--- config.mk ---
export PLATFORM = asap7
export DESIGN_NAME = divide_seq_unit
export DESIGN_NICKNAME = d
export VERILOG_FILES = /design/src/rtl/divide_seq_unit.sv
export SDC_FILE = /design/constraint.sdc
export NUM_CORES = 1
export LEC_CHECK = 0
export ABC_AREA = 1
export BUFFER_PORTS_ARGS = -buffer_cell BUFx2_ASAP7_75t_R
export CAP_MARGIN = 20
export CORE_ASPECT_RATIO = 1.1
export CORE_MARGIN = 1
export CORE_UTILIZATION = 55
export CORNER = BC
export CTS_CLUSTER_SIZE = 28
export DETAILED_ROUTE_END_ITERATION = 12
export PLACE_DENSITY = 0.82
export RECOVER_POWER = 50
export SLEW_MARGIN = 10
export SYNTH_ARGS = -nofsm -noshare
export SYNTH_HDL_FRONTEND = slang
export SYNTH_SLANG_ARGS = --single-unit
export TNS_END_PERCENT = 10
--- constraint.sdc ---
# times in ps, capacitances in fF
create_clock -name clk -period 320 [get_ports clk]
set_clock_uncertainty 20 [all_clocks]
set_input_delay 32 -clock clk [delete_from_list [all_inputs] [get_ports clk]]
set_output_delay 32 -clock clk [all_outputs]
set_load 5 [all_outputs]
--- src/rtl/divide_seq_unit.sv ---
// Multi-cycle restoring integer divider for the VCPU-32 execute stage.
// One quotient bit per clock; signed or unsigned operands; start/done handshake.
module divide_seq_unit #(
  parameter int unsigned WIDTH = 32
) (
  input  logic             clk,
  input  logic             rst,
  input  logic             start,
  input  logic             signedOp,
  input  logic [0:WIDTH-1] a,
  input  logic [0:WIDTH-1] b,
  output logic             busy,
  output logic             done,
  output logic [0:WIDTH-1] q,
  output logic [0:WIDTH-1] r,
  output logic             divZero,
  output logic             ovl
);

  localparam int unsigned CW = (WIDTH > 1) ? $clog2(WIDTH) : 1;
  localparam logic [CW-1:0] LAST_STEP = CW'(WIDTH - 1);
  localparam logic [0:WIDTH-1] ALL_ONES = '1;
  localparam logic [0:WIDTH-1] MIN_NEG = {1'b1, (WIDTH-1)'(0)};

  typedef enum logic [1:0] {
    IDLE = 2'd0,
    CALC = 2'd1,
    FIX  = 2'd2,
    DONE = 2'd3
  } state_t;

  state_t state, state_nxt;

  logic [0:WIDTH-1] dvd;
  logic [0:WIDTH-1] dvs;
  logic [0:WIDTH-1] rem;
  logic [CW-1:0]    cnt;
  logic             neg_q;
  logic             neg_r;

  logic             is_zero;
  logic             is_ovf;
  logic [0:WIDTH-1] a_mag;
  logic [0:WIDTH-1] b_mag;
  logic [0:WIDTH-1] rem_sh;
  logic [0:WIDTH]   sum;
  logic             no_borrow;

  // Special-case detection and operand magnitudes at the sampling edge
  assign is_zero = (b == '0);
  assign is_ovf  = signedOp && (a == MIN_NEG) && (b == ALL_ONES);
  assign a_mag   = (signedOp && a[0]) ? -a : a;
  assign b_mag   = (signedOp && b[0]) ? -b : b;

  // Trial subtraction as add of inverted divisor with carry-in 1.
  // The bit shifted out of rem is an implicit 33rd bit: if set, the shifted
  // remainder exceeds any WIDTH-bit divisor, so the step never borrows.
  assign rem_sh    = {rem[1:WIDTH-1], dvd[0]};
  assign sum       = {1'b0, rem_sh} + {1'b0, ~dvs} + (WIDTH+1)'(1);
  assign no_borrow = sum[0] | rem[0];

  // Next-state logic
  always_comb begin
    state_nxt = state;
    case (state)
      IDLE: if (start) state_nxt = (is_zero || is_ovf) ? DONE : CALC;
      CALC: if (cnt == LAST_STEP) state_nxt = FIX;
      FIX:  state_nxt = DONE;
      DONE: state_nxt = IDLE;
      default: state_nxt = IDLE;
    endcase
  end

  // State, datapath and registered outputs
  always_ff @(posedge clk) begin
    if (!rst) begin
      state   <= IDLE;
      busy    <= 1'b0;
      done    <= 1'b0;
      q       <= '0;
      r       <= '0;
      divZero <= 1'b0;
      ovl     <= 1'b0;
      dvd     <= '0;
      dvs     <= '0;
      rem     <= '0;
      cnt     <= '0;
      neg_q   <= 1'b0;
      neg_r   <= 1'b0;
    end else begin
      state <= state_nxt;
      busy  <= (state_nxt == CALC) || (state_nxt == FIX);
      done  <= (state_nxt == DONE);
      case (state)
        IDLE: begin
          if (start) begin
            divZero <= 1'b0;
            ovl     <= 1'b0;
            if (is_zero) begin
              q       <= ALL_ONES;
              r       <= a;
              divZero <= 1'b1;
            end else if (is_ovf) begin
              q   <= MIN_NEG;
              r   <= '0;
              ovl <= 1'b1;
            end else begin
              dvd   <= a_mag;
              dvs   <= b_mag;
              neg_r <= signedOp & a[0];
              neg_q <= signedOp & (a[0] ^ b[0]);
              rem   <= '0;
              cnt   <= '0;
            end
          end
        end
        CALC: begin
          rem <= no_borrow ? sum[1:WIDTH] : rem_sh;
          dvd <= {dvd[1:WIDTH-1], no_borrow};
          cnt <= (cnt == LAST_STEP) ? '0 : cnt + CW'(1);
        end
        FIX: begin
          q <= neg_q ? -dvd : dvd;
          r <= neg_r ? -rem : rem;
        end
        default: ;
      endcase
    end
  end

endmodule

# Word level (Yosys, flattened, before mapping)

Index checks and enable logic that the tools add are counted.

Bits in latches: 0
RAM bits: 0
ROM bits: 0
Word-level logic and storage cells: 87
Input bits: 68
Output and inout port bits: 68
Register bits after elaboration: 173
Memories: 0

Muxes and demuxes: 33
Bitwise operators: 7
Add/sub/neg operators: 7
$lt $le $gt $ge: 0
$mul: 0
Shift-type cells: 0
Equality and inequality tests: 13
Div/mod/pow operators: 0
Reduce and logical (&&, ||, !) cells: 14

Operator list:

| cell                  | count |
|---|---|
| $mux 32               | 17 |
| $pmux 32 s2           | 4 |
| $neg 32->32           | 4 |
| $eq 32x32->1 const B  | 2 |
| $add 32x32->33        | 1 |
| $add 33x1->33 const B | 1 |
| $logic_not 32->1      | 1 |
| $not 32->32           | 1 |
| $mux 5                | 4 |
| $pmux 5 s2            | 1 |
| $eq 2x2->1 const B    | 4 |
| $pmux 2 s4            | 1 |
| $reduce_and 4->1      | 2 |
| $mux 2                | 3 |
| $ne 2x2->1 const B    | 3 |
| $add 5x1->5 const B   | 1 |
| $eq 5x5->1 const B    | 1 |
| $eq 2x1->1 const B    | 2 |
| $logic_and 1x1->1     | 4 |
| $reduce_bool 2->1     | 2 |
| $mux 1                | 3 |
| $ne 3x3->1 const B    | 1 |
| $reduce_and 3->1      | 1 |
| $and 1x1->1           | 2 |
| 6 further kinds       | 8 |

# Longest topological paths before layout

Gate-level depths: netlist of run 1.

Word-level depth: 9
Mapped depth: 14
Mapped depth without buffers: 13

# Worst setup path before layout of run 1

Ideal clock, no wire load.

Path kind: register to register
From: register rem[31] (netlist name)
To: register rem[11] (netlist name)
Library setup time: 13.9 ps
Clock period less this slack: 283.9 ps
Stages on the path, launching flop included: 13
Path slack: 36.1 ps
Path buffers: 1
Data required time: 286.1 ps
Arrival time: 250.1 ps
Path through: DFFHQNx1 -> INVx1 -> FAx1 -> NOR2x1 -> OAI21x1 -> OAI21x1 -> AOI21x1 -> OAI21x1 -> INVx3 -> BUFx6f -> AOI21x1 -> OAI21x1 -> AOI21x1

Longest elaborated chain between the ends: 5

RTL lines:

| element                  | RTL line | text |
|---|---|---|
| start: declaration       | 36       | `logic [0:WIDTH-1] rem;` |
| start signal: assignment | 118      | `rem <= no_borrow ? sum[1:WIDTH] : rem_sh;` |
| $add 32x32->33 (*)       | 59       | `assign sum = {1'b0, rem_sh} + {1'b0, ~dvs} + (WIDTH+1)'(1);` |
| $add 33x1->33 (*)        | 59       |  |
| $or 1x1->1               | 60       | `assign no_borrow = sum[0] \| rem[0];` |
| $mux 32 (*)              | 118      |  |
| $pmux 32 s2 (*)          | 94       | `case (state)` |

Every way passes the cells marked *; elsewhere a longest branch is shown, timed or not.
A chain may end at the register's enable or synchronous reset.

# Worst setup path in the final report of run 1

From: input a[29] (netlist name)
To: register dvs[18] (netlist name)

Longest elaborated chain between the ends: 5

RTL lines:

| element                           | RTL line | text |
|---|---|---|
| start: declaration                | 10       | `input logic [0:WIDTH-1] a,` |
| $eq 32x32->1                      | 51       | `assign is_ovf = signedOp && (a == MIN_NEG) && (b == ALL_ONES);` |
| $logic_and 1x1->1 (2 in a row)    | 51       |  |
| $not 1->1 (no source line)        | --       |  |
| $reduce_and 4->1 (no source line) | --       |  |
| end signal: assignment            | 109      | `dvs <= b_mag;` |
| end: declaration                  | 35       | `logic [0:WIDTH-1] dvs;` |

No other way between the ends.

==> results of run 1 <==
[through the flow]
step / instances / setup WS [ps] / utilization (%) / hold slack, ps
2_1_floorplan: 2061 / 36.1 / - / 15.1
3_3_place_gp: 2313 / 16.7 / 58.8 / 16.1
3_5_place_dp: 2313 / 13.5 / 58.8 / 16.2
4_1_cts: 2464 / 16.5 / 63.0 / 0.0987
5_1_grt: 2464 / 1.78 / 62.9 / 0.156
6_report: 2464 / 4.06 / 62.9 / 1.42
[path summary, 6_finish.rpt]
| kind | from | to | slack (ps) |
|---|---|---|---|
| max | a[29] | dvs[18] | 4 |
| min | b[13] | dvs[13] | 1 |
| max reg2reg | dvd[0] | rem[22] | 10 |
| min reg2reg | r[26] | r[26] | 16 |
[cell type report]
class                      count  share of cell area [%]
clock buffer                  24                    2.91
clock inverter                 8                   0.489
inverter                     292                    4.94
sequential                   173                    19.2
multi-input combinational   1485                    61.0
timing repair buffer         324                    9.71
tap                          158                    1.76
[synthesized netlist by cell type, types with 2 or more instances]
master,count
INVx1,282
OAI21x1,239
AOI21x1,219
NOR2x1,214
AO21x1,193
DFFHQNx1,173
NAND2x1,169
AND2x2,98
XOR2x2,81
BUFx2,80
AND3x1,70
OA21x2,43
XNOR2x2,36
NAND3x1,21
BUFx3,19
NOR3x1,14
AOI22x1,12
AOI211x1,11
AND4x1,10
AO22x1,10
NOR2x2,9
INVx2,8
OAI22x1,7
BUFx4f,6
OR2x2,6
BUFx6f,5
OR4x1,5
NAND3x2,4
OA22x2,3
INVx3,2
MAJx2,2
NAND2x2,2
[state kept, by name, summed over array words and instances (netlist names)]
register,cells
busy,1
ovl,1
r,32
done,1
neg_r,1
state,2
dvs,32
rem,32
neg_q,1
cnt,5
dvd,32
divZero,1
q,32
[worst max-delay path, cell delays in order]
cell and delay (ps):
BUFx2 11, BUFx2 14, BUFx2 13, INVx1 12, NAND2x1 23, NOR3x1 23
NAND3x1 20, NOR3x1 19, NAND2x1 16, AND3x1 25, INVx1 49, BUFx2 52
AOI21x1 14
[power by group]
group	leakage, uW	total, uW	internal [uW]	switching (uW)
logic	0.138	5000	1970	3030
clock network	0.00845	1120	715	401
registers	0.0283	1140	1000	139
total	0.175	7250	3680	3570
[routing by layer]
layer	vias to the layer above	GRT usage, %
M7	-	0
M3	1325	30.1
M1	7175	-
M4	170	3.53
M5	2	3.62
M2	9928	29.1
M6	0	0
[cells by family (layout without fill, tap and decap cells)]
family,Yosys count,after routing,synth area share (%)
compound gates,738,738,35.0
simple gates,626,626,25.5
buf+inv,403,648,9.46
flops,173,173,21.7
xor+xnor,118,118,8.15
fa+ha+maj,3,3,0.201
[timing repair]
action | in CTS | in global routing
hold buffers | 119 | 0
endpoints found under the hold margin | 92 | 0
gates resized for setup | 0 | 0
==> out/qor.yml, run 1 <==
clocking:
  cts.sinks: 173
  clk_pin_slew_worst_paths_ps: 14
  clock_path_buffers: 2
  cts_htree_levels: 4
  cts_setup_buffers: 0
  numCtsBuffers: 17
  cts_tree: "done"
  worstSkewPairLatency_ps: 65
  cts_root_buf: "BUFx8"
timing:
  fin_setup_tns_ps: 0
  layout_min_cycle_time_ps: 316
  grt_setup_unrepaired: "no"
  worst_pin_slew_ps: 187
  hold_viol: 0
  relSlewSlack_pct: 41.7
  post-route-period-util_pct: 98.7
  slew_violations: 0
  setup_viol: 0
  fmax_mhz: 3170
floorplanning:
  io_pins: 136
  dieArea_sq_um: 509
  fp.dieW_microns: 21.6
  fp.coreArea_sq_um: 417
  fp-row-count: 79
  die_h_microns: 23.6
  start_util_pct: 55.7
layout:
  post-route-cell-area_sq_um: 262
  layout_commonest_cell: "INVx1"
  drive_gt1_share_pct: 28.1
  seqCellArea_sq_um: 50.4
  fillers: 2027
  syn2layout_area_growth_pct: 12.8
  final_cell_mix: "INVx1 (283), BUFx2 (258), OAI21x1 (239)"
  diodes: 0
  fin_nets: 2362
  multi_input_area_sq_um: 160
global_route:
  overflow: 0
  grt_pass1_vias: 17200
  grt_max_degree: 54
  grt_pass1_wl_microns: 8890
  grt_use_total_pct: 13.7
detailed_routing:
  top_layer: "M6"
  wl_per_cell_microns: 2.35
  vias: 18600
  totalWireLength_microns: 5790
  postRouteAntennaNets: 0
  dr_wl_m3_microns: 3030
  drc_errors: 0
  wl_m2_microns: 1840
  dr_wl_m4_microns: 716
  viasPerCell: 7.55
  drt_iter0_drc: 298
  drtPass1Iterations: 4
yosys:
  synth_nets: 2130
  ys_top_cells_by_area: "DFFHQNx1 (22%), OAI21x1 (12%), AOI21x1 (11%), NOR2x1 (8.1%), AO21x1 (7.3%)"
  synthCells: 2061
  ys_seq_area_share_pct: 21.7
  synth_top_cell_by_area: "DFFHQNx1"
  ys_async_sr_fraction_pct: 0
  synth-seq-cells: 173
  synthesis.area_sq_um: 232
  synth-main-ff-cell: "DFFHQNx1"
  synth_top_area_share_pct: 21.7
  yosys_warnings: 1
  avgSynthCellArea_sq_um: 0.113
  ys_types: 40
outcome:
  status: "finished clean"
placed_design:
  gp_congestion: 0.663
  dpl_cell_area_sq_um: 245
  hpwl_microns: 4520
  port-buffer-count: 135
worst_setup_path:
  start_kind: "primary input"
  cp-end-kind: "register"
  worstPathArrival_ps: 341
  reg2reg_depth: 12
  path_max_fanout: 21
  critical_path_class: "in2reg"
  critical_path_required_ps: 345
flow_run:
  max_cap_viol_count: 0
hold_path:
  hp-class: "in2reg"
  min_delay_path_depth: 5
pwr:
  p_per_area_mw_per_mm2: 27700
  leakage_uw: 0.175
  finalPower_uw: 7250
  vdd_drop_max_uv: 15200
No activity file was read; power rests on OpenSTA's default activity.
==> run 2, diff against run 1 <==
BUFFER_PORTS_ARGS = not set   (was -buffer_cell BUFx2_ASAP7_75t_R)
DONT_BUFFER_PORTS = 1   (was not set)
PLACE_DENSITY = 0.79   (was 0.82)
==> out/qor.yml, run 2 (synthesized netlist as in run 1, its figures left out) <==
detailed_routing:
  postRouteAntennaNets: 0  # unchanged
  drc_errors: 0  # unchanged
  viasPerCell: 7.73  # +2.4%
  totalWireLength_microns: 6040  # +4.3%
  drt_iter0_drc: 272  # -8.7%
  wl_per_cell_microns: 2.47  # +5.2%
  drtPass1Iterations: 4  # unchanged
  vias: 18900  # +1.5%
layout:
  fin_nets: 2341  # -0.89%
  drive_gt1_share_pct: 27.7  # -0.49 points
  final_cell_mix: "INVx1 (281), BUFx2 (246), OAI21x1 (239)"
  finalNonFillerCells: 2443  # -0.85%
  syn2layout_area_growth_pct: 11.7
  diodes: 0  # unchanged
  layout_commonest_cell: "INVx1"
  post-route-cell-area_sq_um: 260  # -0.98%
pwr:
  vdd_drop_max_uv: 15500  # +2.0%
  p_per_area_mw_per_mm2: 27500  # -0.48%
  leakage_uw: 0.172  # -1.7%
clocking:
  cts_tree: "done"
  clk_pin_slew_worst_paths_ps: 11  # -3 ps
  clock_path_buffers: 2  # unchanged
  cts_htree_levels: 4  # unchanged
  numCtsBuffers: 17  # unchanged
  cts.sinks: 173  # unchanged
  cts_root_buf: "BUFx8"
  worstSkewPairLatency_ps: 70  # +5 ps
global_route:
  grt_pass1_vias: 16900  # -1.6%
  grt_max_degree: 54  # unchanged
  grt_pass1_wl_microns: 9090  # +2.3%
  overflow: 0  # unchanged
  m3_usage_pct: 31.0  # +0.90 points
  top_usage_layer: "M3"
  grt_use_m4_pct: 4.04  # +0.50 points
  grt_use_total_pct: 14.2  # +0.49 points
  m2_usage_pct: 30.6  # +1.6 points
timing:
  grt_setup_unrepaired: "no"
  post-route-period-util_pct: 97.6  # -1.1 points
  relSlewSlack_pct: 22.2  # -19 points
  layout_min_cycle_time_ps: 312  # -3.66 ps
  setup_viol: 0  # unchanged
  fin_setup_tns_ps: 0  # unchanged
  fmax_mhz: 3200  # +1.2%
  slew_violations: 0  # unchanged
  hold_viol: 0  # unchanged
  worst_pin_slew_ps: 249  # +62.4 ps
worst_setup_path:
  critical_path_class: "in2reg"
  r2r_setup_slack_ps: 8  # -2 ps
  path_max_fanout: 33  # +57%
  critical_path_required_ps: 348  # +2 ps
  cp-end-kind: "register"
  start_kind: "primary input"
  worstPathArrival_ps: 340  # about the same
floorplanning:
  start_util_pct: 55.7  # unchanged
  fp-row-count: 79  # unchanged
  die_h_microns: 23.6  # unchanged
  fp.dieW_microns: 21.6  # unchanged
  io_pins: 136  # unchanged
  fp.coreArea_sq_um: 417  # unchanged
  dieArea_sq_um: 509  # unchanged
placed_design:
  placed_cells: 2170  # -6.2%
  dpl_cell_area_sq_um: 234  # -4.3%
  port-buffer-count: 0  # -100%
  gp_congestion: 0.619  # -6.6%
  hpwl_microns: 4470  # -1.1%
outcome:
  status: "finished clean"
hold_path:
  hp-class: "in2reg"
flow_run:
  max_cap_viol_count: 0  # unchanged
run 2: path summary, 6_finish.rpt:
check,startpoint,to,depth (start not counted)
hold / removal,a[17],dvd[16],6
hold reg to reg,r[23],r[23],1
setup / recovery,a[31],dvd[2],15
setup reg to reg,state[1],dvd[2],8
run 2: report_power, final:
| part | leakage, uW | internal (uW) | switching [uW] |
|---|---|---|---|
| Sequential | 0.0284 | 1000 | 145 |
| Clock | 0.00713 | 584 | 406 |
| Combinational | 0.136 | 1990 | 3020 |
run 2: repair_timing:
item,in CTS,in global routing
endpoints found under the setup margin,0,23
setup buffers,0,2
endpoints found under the hold margin,113,14
hold buffers,225,14
resized for setup,0,5
run 2: area by class of cell:
class | instances | area (sq um)
Clock inverter | 11 | 1.81
Tap cell | 158 | 4.61
Clock buffer | 21 | 6.17
Inverter | 292 | 13.0
Multi-Input combinational cell | 1485 | 160
Sequential cell | 173 | 50.5
Timing Repair Buffer | 303 | 23.8
Fill cell | 1934 | 157
run 2: critical path, cell delays in order:
cell and delay, ps:
BUFx2 10, BUFx2 12, BUFx2 18, NOR2x2 12
NAND2x1 21, NOR3x1 24, NAND3x1 20, NOR3x1 19
NAND2x1 16, OAI21x1 19, NOR3x1 11, BUFx2 65
OAI21x1 15, BUFx2 19, AOI21x1 8
run 2: per-stage QoR:
stage	util [%]	hold slack, ps	setup WS, ps	total power [uW]
6_report	62.3	0.405	7.72	7150
3_3_place_gp	56.2	15.8	14.5	5990
4_1_cts	62.1	0.0385	10.4	7090
2_1_floorplan	-	15.1	36.1	5590
3_5_place_dp	56.2	16.1	9.90	6040
5_1_grt	62.3	0.141	3.56	7360
run 2: per-layer routing:
metal	vias to the layer above	routed length (microns)
M7	-	4
M6	2	1
M5	6	159
M4	164	793
M3	1389	3170
M2	10200	1910
M1	7133	-
==> run 3, diff against run 2 <==
CORE_MARGIN = 3   (was 1)
SLEW_MARGIN = 5   (was 10)
==> out/qor.yml, run 3 (synthesized netlist as in run 1, its figures left out) <==
flow_run:
  max_cap_viol_count: 0  # unchanged
worst_setup_path:
  critical_path_class: "reg2reg"
  start_kind: "register"
  reg2reg_depth: 12  # +4
  worstPathArrival_ps: 360  # +20 ps
  path_max_fanout: 66  # +100%
  critical_path_required_ps: 357  # +9 ps
  cp-end-kind: "register"
  r2r-end: "r[13]"
  r2r_setup_slack_ps: -4  # -12 ps
  crit-reg2reg-launch: "cnt[0]"
placed_design:
  hpwl_microns: 4590  # +2.7%
  dpl_cell_area_sq_um: 234  # about the same
  gp_congestion: 0.595  # -3.8%
  port-buffer-count: 0  # unchanged
global_route:
  grt_use_total_pct: 10.4  # -3.8 points
  grt_pass1_vias: 17400  # +2.9%
  m3_usage_pct: 21.7  # -9.3 points
  m2_usage_pct: 21.8  # -8.8 points
  overflow: 0  # unchanged
  top_usage_layer: "M2"
  grt_max_degree: 67  # +24%
  grt_pass1_wl_microns: 9380  # +3.2%
  grt_use_m4_pct: 3.64  # -0.40 points
clocking:
  cts_htree_levels: 4  # unchanged
  worstSkewPairLatency_ps: 66  # -3 ps
  cts_tree: "done"
  numCtsBuffers: 17  # unchanged
  clock_path_buffers: 2  # unchanged
  cts_root_buf: "BUFx4"
  clk_pin_slew_worst_paths_ps: 14  # +2 ps
  cts.sinks: 173  # unchanged
outcome:
  violations: "negative setup slack"
  status: "finished with violations"
hold_path:
  hold_end: "dvs[6]"
  hold_start: "b[7]"
  min_delay_path_depth: 6  # unchanged
  hp-class: "in2reg"
detailed_routing:
  drt_iter0_drc: 295  # +8.5%
  viasPerCell: 7.65  # -0.97%
  postRouteAntennaNets: 0  # unchanged
  drtPass1Iterations: 4  # unchanged
  totalWireLength_microns: 6220  # +3.0%
  wl_per_cell_microns: 2.53  # +2.2%
  drc_errors: 0  # unchanged
  vias: 18800  # -0.16%
floorplanning:
  dieArea_sq_um: 706  # +39%
  fp.coreArea_sq_um: 412  # -1.3%
  fp-row-count: 78  # -1.3%
  io_pins: 136  # unchanged
  start_util_pct: 56.5  # +0.71 points
  fp.dieW_microns: 25.6  # +19%
  die_h_microns: 27.6  # +17%
timing:
  post-route-period-util_pct: 101  # +3.6 points
  slew_violations: 0  # unchanged
  setup_viol: 2  # +2
  worst_pin_slew_ps: 229  # -20.0 ps
  relSlewSlack_pct: 28.4  # +6.3 points
  fmax_mhz: 3090  # -3.5%
  layout_min_cycle_time_ps: 324  # +11.5 ps
  fin_ws_ps: -3.73  # -11.5 ps
  fin_worst_hold_slack_ps: 3.23  # +2.83 ps
  hold_viol: 0  # unchanged
layout:
  diodes: 0  # unchanged
  fin_nets: 2364  # +0.98%
  seqCellArea_sq_um: 50.5  # unchanged
  fin_util_pct: 63.2  # +0.88 points
  fillers: 1959  # +1.3%
  post-route-cell-area_sq_um: 260  # +0.13%
  layout_commonest_cell: "INVx1"
  drive_gt1_share_pct: 28.6  # +0.91 points
  final_cell_mix: "INVx1 (281), BUFx2 (270), OAI21x1 (239)"
  multi_input_area_sq_um: 160  # +0.18%
  syn2layout_area_growth_pct: 11.9
pwr:
  leakage_uw: 0.172  # +0.21%
  p_per_area_mw_per_mm2: 27200  # -1.3%
  vdd_drop_max_uv: 14200  # -8.0%
  finalPower_uw: 7060  # -1.2%
-- run 3: area by class of cell --
type,instances,share of cell area (%)
clock buffer,27,2.29
clock inverter,4,0.123
inverter,292,4.99
multi-input combinational,1485,61.6
sequential,173,19.4
tap,156,1.75
timing repair buffer,326,9.83
-- run 3: report_power, final --
| group | switching [uW] | internal [uW] | total, uW |
|---|---|---|---|
| Combinational | 3050 | 2010 | 5060 |
| Clock | 326 | 533 | 859 |
| Sequential | 143 | 999 | 1140 |
-- run 3: per-stage QoR --
stage               std cells  setup WS [ps]  setup TNS (ps)
floorplan                2061           36.1               0
global placement         2165           22.5               0
detailed placement       2165           19.0               0
CTS                      2461           6.60               0
global route             2463         -0.225          -0.225
finish                   2463          -3.73           -6.09
-- run 3: worst max-delay path by stage --
stage	endpoint	slack, ps	from
after global routing	r[13]	-0.2	cnt[0]
after global placement	q[12]	23	state[1]
final	r[13]	-4	cnt[0]
after detailed placement	dvd[26]	19	b[29]
after CTS	r[14]	7	rem[28]
after floorplan	rem[11]	36	rem[31]
-- run 3: per-layer routing --
layer / routed length [microns] / vias to the layer above / share of wire (%)
M5: 266 / 8 / 4.3
M7: 0 / - / 0
M3: 3070 / 1396 / 49
M4: 890 / 202 / 14
M1: - / 7178 / -
M6: 8 / 0 / 0.13
M2: 1990 / 10100 / 32
-- run 3: worst max-delay path, cell delays in order, from the launching register on --
cell and delay (ps):
DFFHQNx1 48, NOR2x1 18, NAND2x1 17, NOR2x1 15, AND3x1 17, NOR2x1 13, OAI21x1 20, OAI21x1 22
BUFx24 25, NOR2x1 21, BUFx2 20, NOR2x1 8, BUFx2 13
-- run 3: timing repair --
action,CTS,global route
setup buffers,0,2
hold buffers,265,0
hold endpoints to repair,119,0
gates resized for setup,0,5
endpoints found under the setup margin,0,16
